## src/rtl/hes_stream_ctrl.sv

```systemverilog
// Byte-stream XOR cipher controller: one output register stage, keystream byte
// taken from a shared external S-box indexed by (key + byte index).
module hes_stream_ctrl (
  input  logic       clk,
  input  logic       rst,
  input  logic       start,
  input  logic [7:0] key,
  input  logic [8:0] msg_len,
  input  logic       abort,
  input  logic       in_valid,
  input  logic [7:0] in_data,
  output logic       in_ready,
  output logic       out_valid,
  output logic [7:0] out_data,
  output logic       out_last,
  input  logic       out_ready,
  output logic [7:0] sbox_addr,
  input  logic [7:0] sbox_data,
  output logic       busy,
  output logic       done,
  output logic       err,
  output logic [8:0] byte_count
);

  localparam logic [1:0] S_IDLE  = 2'd0;
  localparam logic [1:0] S_RUN   = 2'd1;
  localparam logic [1:0] S_DRAIN = 2'd2;
  localparam logic [1:0] S_DONE  = 2'd3;

  logic [1:0] r_state;
  logic [7:0] r_key;
  logic [8:0] r_len;
  logic [8:0] r_idx;
  logic [8:0] r_cnt;
  logic       r_out_valid;
  logic [7:0] r_out_data;
  logic       r_out_last;
  logic       r_err;

  logic w_in_hs;
  logic w_out_hs;
  logic w_last_in;

  // rst gates in_ready combinationally so no byte is taken in the reset cycle
  assign in_ready   = !rst && (r_state == S_RUN) && (!r_out_valid || out_ready);
  assign w_in_hs    = in_valid && in_ready;
  assign w_out_hs   = r_out_valid && out_ready;
  assign w_last_in  = (r_idx == (r_len - 9'd1));

  assign sbox_addr  = r_key + r_idx[7:0];
  assign out_valid  = r_out_valid;
  assign out_data   = r_out_data;
  assign out_last   = r_out_last;
  assign busy       = (r_state != S_IDLE);
  assign done       = (r_state == S_DONE);
  assign err        = r_err;
  assign byte_count = r_cnt;

  always_ff @(posedge clk) begin
    if (rst) begin
      r_state     <= S_IDLE;
      r_key       <= 8'd0;
      r_len       <= 9'd0;
      r_idx       <= 9'd0;
      r_cnt       <= 9'd0;
      r_out_valid <= 1'b0;
      r_out_data  <= 8'd0;
      r_out_last  <= 1'b0;
      r_err       <= 1'b0;
    end else begin
      r_err <= start && (r_state != S_IDLE);
      case (r_state)
        S_IDLE: begin
          if (start) begin
            r_key   <= key;
            r_len   <= msg_len;
            r_idx   <= 9'd0;
            r_cnt   <= 9'd0;
            r_state <= (msg_len == 9'd0) ? S_DONE : S_RUN;
          end
        end
        S_RUN, S_DRAIN: begin
          if (abort) begin
            r_state     <= S_IDLE;
            r_out_valid <= 1'b0;
            r_out_last  <= 1'b0;
          end else begin
            // a new byte overwrites the register even while the old one leaves
            if (w_in_hs) begin
              r_out_data  <= in_data ^ sbox_data;
              r_out_valid <= 1'b1;
              r_out_last  <= w_last_in;
              r_idx       <= r_idx + 9'd1;
              r_cnt       <= r_cnt + 9'd1;
              if (w_last_in) r_state <= S_DRAIN;
            end else if (w_out_hs) begin
              r_out_valid <= 1'b0;
              r_out_last  <= 1'b0;
            end
            if ((r_state == S_DRAIN) && w_out_hs && r_out_last) r_state <= S_DONE;
          end
        end
        S_DONE:  r_state <= S_IDLE;
        default: r_state <= S_IDLE;
      endcase
    end
  end

endmodule

```

## config.mk

```make
export PLATFORM = asap7
export DESIGN_NAME = hes_stream_ctrl
export DESIGN_NICKNAME = d
export VERILOG_FILES = /design/src/rtl/hes_stream_ctrl.sv
export SDC_FILE = /design/constraint.sdc
export NUM_CORES = 1
export LEC_CHECK = 0
export ABC_AREA = 1
export BUFFER_PORTS_ARGS = -buffer_cell BUFx2_ASAP7_75t_R
export CAP_MARGIN = 25
export CORE_MARGIN = 0.75
export CORE_UTILIZATION = 45
export CORNER = WC
export CTS_CLUSTER_DIAMETER = 10
export DETAILED_ROUTE_END_ITERATION = 8
export GPL_TIMING_DRIVEN = 0
export PLACE_DENSITY = 0.81
export SLEW_MARGIN = 30
export SYNTH_ARGS = -nofsm -noshare
export SYNTH_HDL_FRONTEND = slang
export SYNTH_SLANG_ARGS = --single-unit
```

## constraint.sdc

```tcl
# times in ps, capacitances in fF
create_clock -name clk -period 550 [get_ports clk]
set_input_delay 55 -clock clk [delete_from_list [all_inputs] [get_ports clk]]
set_output_delay 55 -clock clk [all_outputs]
set_load 5 [all_outputs]
```

==> results.yml, run 1 <==
floorplan:
  fp.dieW_microns: 11.37
  initial_core_util: 0.4592
  core_sq_um: 95.53
  pin_count: 70
  chipHeight_microns: 11.37
  rows: 36
  dieArea_sq_um: 129.3
synth:
  ys_top_cells_by_area: "DFFHQNx1 (32%), OA21x2 (11%), XOR2x2 (6.6%)"
  synth_top_area_frac: 0.3190
  synthDistinctLibCells: 38
  yosysWarnings: 1
  ys_ff_latch: 48
  ys_seq_area_frac: 0.3190
  synth.top_cells.by_count: "INVx1 (57), DFFHQNx1 (48), OA21x2 (46)"
  yosysMostFrequentCell: "INVx1"
  syn_area_sq_um: 43.87
  syn_nets: 393
  synthArstFlopShare: 0
  dominantRegCellSynth: "DFFHQNx1"
  postSynthAreaPerCell_sq_um: 0.1253
  syn_inst: 350
  synth_top_area_cell: "DFFHQNx1"
cells_and_area:
  area_growth_pct: 22.47
  fin_area_sq_um: 53.73
  finalCoreUtilization: 0.5624
  drive_gt1_frac: 0.5022
  fillCellCount: 466
  final_nets: 490
  diodes: 0
routing:
  top_layer: "M5"
  dr_wl_m3_microns: 434
  via_per_inst: 6.067
  post_drt_wl_per_cell_microns: 1.554
  route.m4.wl_microns: 55
  vias: 3155
  drc: 0
  antenna_left: 0
  first_iter_violations: 40
  drt_pass1_iterations: 3
  wl_m2_microns: 290
  finalWirelength_microns: 808
global_routing:
  overflow: 0
  grt.total_usage: 0.08073
  grt_pass1_vias: 3172
  grt_first_pass_wirelength_microns: 1344
  grt_max_degree: 15
status:
  violations: "negative setup slack"
  status: "finished with violations"
sta:
  period_share: 1.305
  hold_violations: 0
  clock_skew_ps: 11.14
  fmax_ghz: 1.393
  timing.final.ws_setup_ps: -168.0
  slew_violations: 0
  slew-limit-headroom: 0.6675
  tightest_slew_ps: 106.4
  rsz0062_at_grt: "yes"
  setup_viol: 3
  min_period_ps: 718.0
critical_path:
  start_kind: "flop"
  critical-path-max-stage-delay_ps: 106
  crit_top_cell: "FAx1"
  path_buf_inv: 3
  cp-end-kind: "primary output"
  crit_type: "reg -> out"
  critPathTopFamily: "adder cells"
  cp_data_required_time_ps: 495
  cp_max_fo: 2
  crit_slowest_cell: "DFFHQNx1"
  arrival_ps: 663
  crit_chain: "NOR2x2 > FAx1 > INVx1 > FAx1 > MAJx2 > INVx2 > MAJx2 > FAx1 > FAx1 > XOR2x2 > XOR2x2 > BUFx6f"
pwr:
  max-vdd-ir-drop_mv: 1.354
  switching_share: 0.3372
  p_sw_mw: 0.07573
  p_seq_frac: 0.423
  powerDensity_nw_per_um2: 4180
  p_leak_nw: 680.3
  clkPwrFrac: 0.212
  comb_power_share: 0.365
  p_int_mw: 0.1482
placed_design:
  placed_area_sq_um: 51.00
  portBuffers: 69
  dp_hpwl_microns: 655.4
  place.gp.congestion: 0.5675
clocking:
  cts_root_buf: "BUFx2"
  clockBufferDepth: 2
  cts_tree: "done"
  h-tree-depth: 2
  numCtsBuffers: 5
  clock_sinks: 48
  cts.clk_slew.worst_paths_ps: 71
  clock_latency_ps: 86
job:
  maxCapViolCount: 0
min_path:
  hold_path_class: "in -> reg"
stage by stage:
stage	std cells	TNS (ps)	power [mW]	worst slack [ps]	hold WS [ps]
2_1_floorplan	350	-149.8	0.1635	-100.3	59.99
3_3_place_gp	491	-177.2	0.1765	-109.0	91.45
4_1_cts	520	-435.7	0.2252	-189.9	3.561
6_report	520	-348.7	0.2246	-168.0	4.315
5_1_grt	520	-448.1	0.2318	-199.2	3.316
3_5_place_dp	491	-194.0	0.1777	-116.5	91.93
flip-flops by register name, summed over array words and instances, names as in the netlist:
register	flops
r_len	9
byte_count	9
out_last	1
out_data	8
r_key	8
out_valid	1
err	1
r_idx	9
r_state	2
placed cells by master (no fill, tap or decap), drive strengths merged, types with 10 or more instances in the layout:
master	instances
BUF	117
INV	66
DFFHQN	48
OA21	46
NAND2	30
AOI21	19
XOR2	19
NOR2	14
OAI21	13
AND2	10
path summary, 6_finish.rpt:
check                  to     start  slack (ps)  depth (start not counted)
max          sbox_addr[7]  r_key[0]        -168                         12
min            r_state[0]       rst           4                          3
min reg2reg      r_idx[5]  r_idx[5]          94                          1
max reg2reg    r_state[1]  r_len[2]          86                          9
worst min-delay path: stages:
cell and delay, ps:
BUFx2 27, AO21x1 26, NOR2x1 12
cells by family after synthesis:
| group | Yosys count | synth area share |
|---|---|---|
| compound gates | 99 | 0.2486 |
| xor+xnor | 22 | 0.08076 |
| fa+ha+maj | 6 | 0.02459 |
| buf+inv | 85 | 0.1057 |
| flops | 48 | 0.3190 |
| simple gates | 90 | 0.2213 |
routing by layer:
metal,vias up,GRT usage
M2,1661,0.1569
M7,-,0
M4,41,0.02589
M1,1305,-
M3,148,0.1842
M5,0,0.02122
M6,0,0
area by class of cell:
class	count	area [sq um]	share of cell area
plain buffers	19	1.633	0.03039
clock buffers	8	0.8894	0.01655
inverters	66	3.076	0.05726
multi-input cells	217	25.30	0.4708
flip-flops and latches	48	14.00	0.2605
well taps	72	2.100	0.03908
repair buffers	90	6.736	0.1254
power by group through the flow:
stage	logic, mW	registers, mW	clock network, mW
2_1_floorplan	0.0656	0.0979	0
3_3_place_gp	0.0781	0.0984	0
3_5_place_dp	0.0792	0.0985	0
4_1_cts	0.0823	0.0949	0.0480
5_1_grt	0.0858	0.0955	0.0505
6_report	0.0821	0.0949	0.0476
what timing repair did:
action	4_1_cts	5_1_grt
hold buffers	16	0
endpoints found under the hold margin	16	0
resized for setup	10	1
pin swaps	6	7
setup endpoints to repair	4	4
setup buffers	5	0
Note: power is estimated with default switching activity, not from simulation.
==> run 2: changes to the inputs <==
Settings changed: MAX_ROUTING_LAYER set to M5.
==> run 2 against run 1 <==
Effect of this change: the flow still finishes with violations (negative setup slack); power hardly changed; critical path depth unchanged; cell area unchanged; combinational power is essentially flat; first-iteration DRC count fell by 28%; clock power barely moved; count of clock-buffer cells in the layout did not move; die area did not move; fmax hardly changed; global-route usage up 2.4 points; register-to-register slack hardly changed; clock skew up 0.36 ps; critical path type unchanged; critical endpoint unchanged; largest cell class unchanged; highest routed layer unchanged.
==> results.yml, run 2 (synthesis gave the netlist of run 1 again) <==
status:
  status: "finished with violations"
  violations: "negative setup slack"
pwr:
  p_leak_nw: 680.3
  finalPower_mw: 0.2245
  powerDensity_nw_per_um2: 4178
  max-vdd-ir-drop_mv: 1.355
routing:
  drc: 0
  antenna_left: 0
  drt_pass1_iterations: 4
  finalWirelength_microns: 808
  first_iter_violations: 29
  via_per_inst: 6.058
  vias: 3150
  post_drt_wl_per_cell_microns: 1.554
cells_and_area:
  diodes: 0
  area_growth_pct: 22.47
  drive_gt1_frac: 0.5022
  mostFrequentLayoutCells: "BUFx2 (103), INVx1 (56), DFFHQNx1 (48)"
  final_common_cell: "BUFx2"
  final_nets: 490
  final_cells: 520
sta:
  min_period_ps: 717.8
  setup_viol: 3
  clock_skew_ps: 11.50
  tightest_slew_ps: 106.4
  slew_violations: 0
  hold_ws_ps: 5.270
  period_share: 1.305
  rsz0062_at_grt: "yes"
  hold_violations: 0
  timing.final.ws_setup_ps: -167.8
  fmax_ghz: 1.393
  slew-limit-headroom: 0.6675
clocking:
  clock_sinks: 48
  cts.clk_slew.worst_paths_ps: 71
  h-tree-depth: 2
  clock_latency_ps: 87
  numCtsBuffers: 5
  cts_root_buf: "BUFx2"
  cts_tree: "done"
  clockBufferDepth: 2
critical_path:
  arrival_ps: 663
  r2r-end: "r_state[1]"
  crit_type: "reg -> out"
  cp_max_fo: 2
  timing.rr.start: "r_len[2]"
  cp_data_required_time_ps: 495
  cp-end-kind: "primary output"
  crit_start: "r_key[0]"
  start_kind: "flop"
  rrSetupSlack_ps: 85
  ff2ff_path_depth: 9
placed_design:
  portBuffers: 69
  dp_hpwl_microns: 655.4
  dp_cells: 491
  place.gp.congestion: 0.6093
  dp_slack_ps: -116.6
floorplan:
  fp.dieW_microns: 11.37
  initial_core_util: 0.4592
  dieArea_sq_um: 129.3
  chipHeight_microns: 11.37
  rows: 36
  pin_count: 70
  core_sq_um: 95.53
min_path:
  hold_path_class: "in -> reg"
  hold_end: "r_state[0]"
  hold_depth: 3
  hold_start: "rst"
global_routing:
  grt_max_degree: 15
  grt.total_usage: 0.1051
  overflow: 0
  grt_first_pass_wirelength_microns: 1341
  grt_pass1_vias: 3187
job:
  maxCapViolCount: 0
## run 2: cell counts in the layout (fill, tap and decap cells not counted)
Identical to the previous run, type by type.
## run 2: worst max-delay path by stage
| stage | endpoint | cells past startpoint | slack (ps) |
|---|---|---|---|
| 2_1_floorplan | sbox_addr[6] | 9 | -100 |
| 3_3_place_gp | sbox_addr[7] | 12 | -109 |
| 3_5_place_dp | sbox_addr[7] | 12 | -117 |
| 4_1_cts | sbox_addr[7] | 13 | -190 |
| 5_1_grt | sbox_addr[7] | 12 | -199 |
| 6_report | sbox_addr[7] | 12 | -168 |
## run 2: worst max-delay path, cell delays in order (launching register included)
cell	delay, ps
DFFHQNx1	106
NOR2x2	27
FAx1	32
INVx1	27
FAx1	46
MAJx2	52
INVx2	12
MAJx2	41
FAx1	48
FAx1	47
XOR2x2	62
XOR2x2	43
BUFx6f	32
## run 2: layout make-up
class	instances	area, sq um
repair buffers	90	6.736
inverters	66	3.076
multi-input cells	217	25.30
well taps	72	2.100
clock buffers	8	0.8894
plain buffers	19	1.633
flip-flops and latches	48	14.00
fillers	466	41.80
## run 2: timing repair
item	in CTS	in global routing
hold endpoints to repair	16	0
setup buffers	5	0
gates resized for setup	10	1
setup endpoints to repair	4	4
hold buffers	16	0
pin swaps	6	7
## run 2: through the flow
stage,area (sq um),setup TNS [ps],util
6_report,53.73,-349.0,0.5624
5_1_grt,53.73,-448.1,0.5624
4_1_cts,53.71,-436.0,0.5623
3_5_place_dp,51.00,-194.2,0.5339
3_3_place_gp,51.00,-177.4,0.5339
2_1_floorplan,43.87,-149.8,-
## run 2: power breakdown
part | leakage, nW | total (mW) | switching [mW] | internal, mW
logic | 539 | 0.0820 | 0.0445 | 0.0370
clock network | 15.1 | 0.0475 | 0.0256 | 0.0219
registers | 126 | 0.0950 | 0.00552 | 0.0893
total | 680 | 0.224 | 0.0756 | 0.148
## run 2: per-layer routing
layer / track usage / up-vias / wire (microns)
M1: - / 1305 / -
M2: 0.1624 / 1641 / 300
M3: 0.1820 / 161 / 424
M4: 0.02013 / 43 / 47
M5: 0.02420 / 0 / 36
M6: - / 0 / 0
M7: - / - / 0
==> run 3: changes to the inputs <==
Settings changed: CORE_MARGIN 0.75 to 1, CORE_UTILIZATION 45 to 50, PLACE_DENSITY 0.81 to 0.88, SKIP_CTS_REPAIR_TIMING set to 1.
==> run 3 against run 2 <==
Effect of this change: the flow still finishes with violations (negative setup slack); critical path depth increased by 1; global-route usage down 0.075 points; worst setup slack worse by 31 ps; combinational power increased by 0.5%; cell count is 0.77% lower; register-to-register slack about the same; power is essentially flat; largest power group unchanged; highest routed layer unchanged.
==> results.yml, run 3 (synthesis gave the netlist of run 1 again) <==
status:
  status: "finished with violations"
  violations: "negative setup slack"
sta:
  fmax_ghz: 1.335
  setup_viol: 4
  setup_tns_ps: -465.1
  slew-limit-headroom: 0.6563
  rsz0062_at_grt: "yes"
  timing.final.ws_setup_ps: -199.1
  clock_skew_ps: 8.583
  tightest_slew_ps: 110.0
  slew_violations: 0
  min_period_ps: 749.1
  period_share: 1.362
  hold_violations: 0
placed_design:
  dp_slack_ps: -109.7
  place.gp.congestion: 0.5778
  dp_hpwl_microns: 660.1
  portBuffers: 69
critical_path:
  cp-end-kind: "primary output"
  cp_data_required_time_ps: 495
  crit_top_cell: "FAx1"
  path_buf_inv: 4
  crit_slowest_cell: "DFFHQNx1"
  critical-path-max-stage-delay_ps: 92
  cp.depth: 13
  critPathTopFamily: "adder cells"
  arrival_ps: 694
  ff2ff_path_depth: 9
  cp_max_fo: 4
  crit_type: "reg -> out"
  crit_chain: "BUFx6f > NOR2x2 > FAx1 > INVx1 > FAx1 > MAJx2 > INVx2 > MAJx2 > FAx1 > FAx1 > XOR2x2 > XOR2x2 > BUFx6f"
  start_kind: "flop"
pwr:
  max-vdd-ir-drop_mv: 1.559
  p_int_mw: 0.1482
  finalPower_mw: 0.2246
  p_leak_nw: 680.2
  powerDensity_nw_per_um2: 4189
  clkPwrFrac: 0.210
  p_seq_frac: 0.423
  switching_share: 0.3369
  p_sw_mw: 0.07567
  comb_power_share: 0.367
floorplan:
  initial_core_util: 0.5145
  pin_count: 70
  chipHeight_microns: 11.37
  fp.dieW_microns: 11.37
  dieArea_sq_um: 129.2
  rows: 34
  core_sq_um: 85.26
cells_and_area:
  fillCellCount: 435
  final_nets: 490
  final_common_cell: "BUFx2"
  mostFrequentLayoutCells: "BUFx2 (103), INVx1 (56), DFFHQNx1 (48)"
  finalCoreUtilization: 0.6288
  diodes: 0
  drive_gt1_frac: 0.5022
  area_growth_pct: 22.20
global_routing:
  overflow: 0
  grt.total_usage: 0.1043
  grt_max_degree: 15
  grt_pass1_vias: 3165
  grt_first_pass_wirelength_microns: 1334
job:
  maxCapViolCount: 0
routing:
  first_iter_violations: 68
  vias: 3233
  drt_pass1_iterations: 3
  antenna_left: 0
  finalWirelength_microns: 837
  post_drt_wl_per_cell_microns: 1.622
  drc: 0
  via_per_inst: 6.266
clocking:
  clock_sinks: 48
  h-tree-depth: 2
  cts.clk_slew.worst_paths_ps: 67
  numCtsBuffers: 5
  cts_root_buf: "BUFx2"
  clockBufferDepth: 2
  cts_tree: "done"
  clock_latency_ps: 84
min_path:
  hold_depth: 3
  hold_path_class: "in -> reg"
run 3: per-layer routing:
layer  GRT usage  part of all wire  routed length [microns]
M4       0.03002             0.079                       66
M7             -                 0                        0
M5       0.02384             0.045                       38
M6             -                 0                        0
M3        0.1776              0.51                      427
M2        0.1558              0.36                      305
run 3: layout make-up:
| class | instances | area [sq um] | share of cell area |
|---|---|---|---|
| plain buffers | 19 | 1.633 | 0.03046 |
| clock buffers | 8 | 0.8894 | 0.01659 |
| inverters | 66 | 3.076 | 0.05738 |
| multi-input cells | 217 | 25.30 | 0.4719 |
| flip-flops and latches | 48 | 14.00 | 0.2611 |
| well taps | 68 | 1.983 | 0.03699 |
| repair buffers | 90 | 6.736 | 0.1256 |
run 3: power by group through the flow:
stage | Combinational, mW | Sequential, mW | Clock (mW)
3_3_place_gp | 0.0780 | 0.0984 | 0
6_report | 0.0824 | 0.0951 | 0.0471
2_1_floorplan | 0.0656 | 0.0979 | 0
5_1_grt | 0.0857 | 0.0956 | 0.0497
3_5_place_dp | 0.0790 | 0.0986 | 0
4_1_cts | 0.0792 | 0.0951 | 0.0473
run 3: path summary, 6_finish.rpt:
check / startpoint / end / slack [ps]
max: r_idx[0] / sbox_addr[7] / -199
min: rst / r_state[0] / 9
max reg2reg: r_len[2] / r_state[1] / 85
min reg2reg: r_idx[5] / r_idx[5] / 95
run 3: worst min-delay path, delay by kind of cell:
| kind | cells | cell delay, ps |
|---|---|---|
| buffers and inverters | 1 | 28 |
| AOI/OAI and AO/OA | 1 | 26 |
| and+or+nand+nor | 1 | 13 |
run 3: metrics by stage:
step / hold slack, ps / instance area, sq um / instances
6_report: 8.892 / 53.61 / 516
5_1_grt: 4.610 / 53.61 / 516
4_1_cts: -10.22 / 51.77 / 495
3_5_place_dp: 91.38 / 50.88 / 487
3_3_place_gp: 91.29 / 50.88 / 487
2_1_floorplan: 59.99 / 43.87 / 350
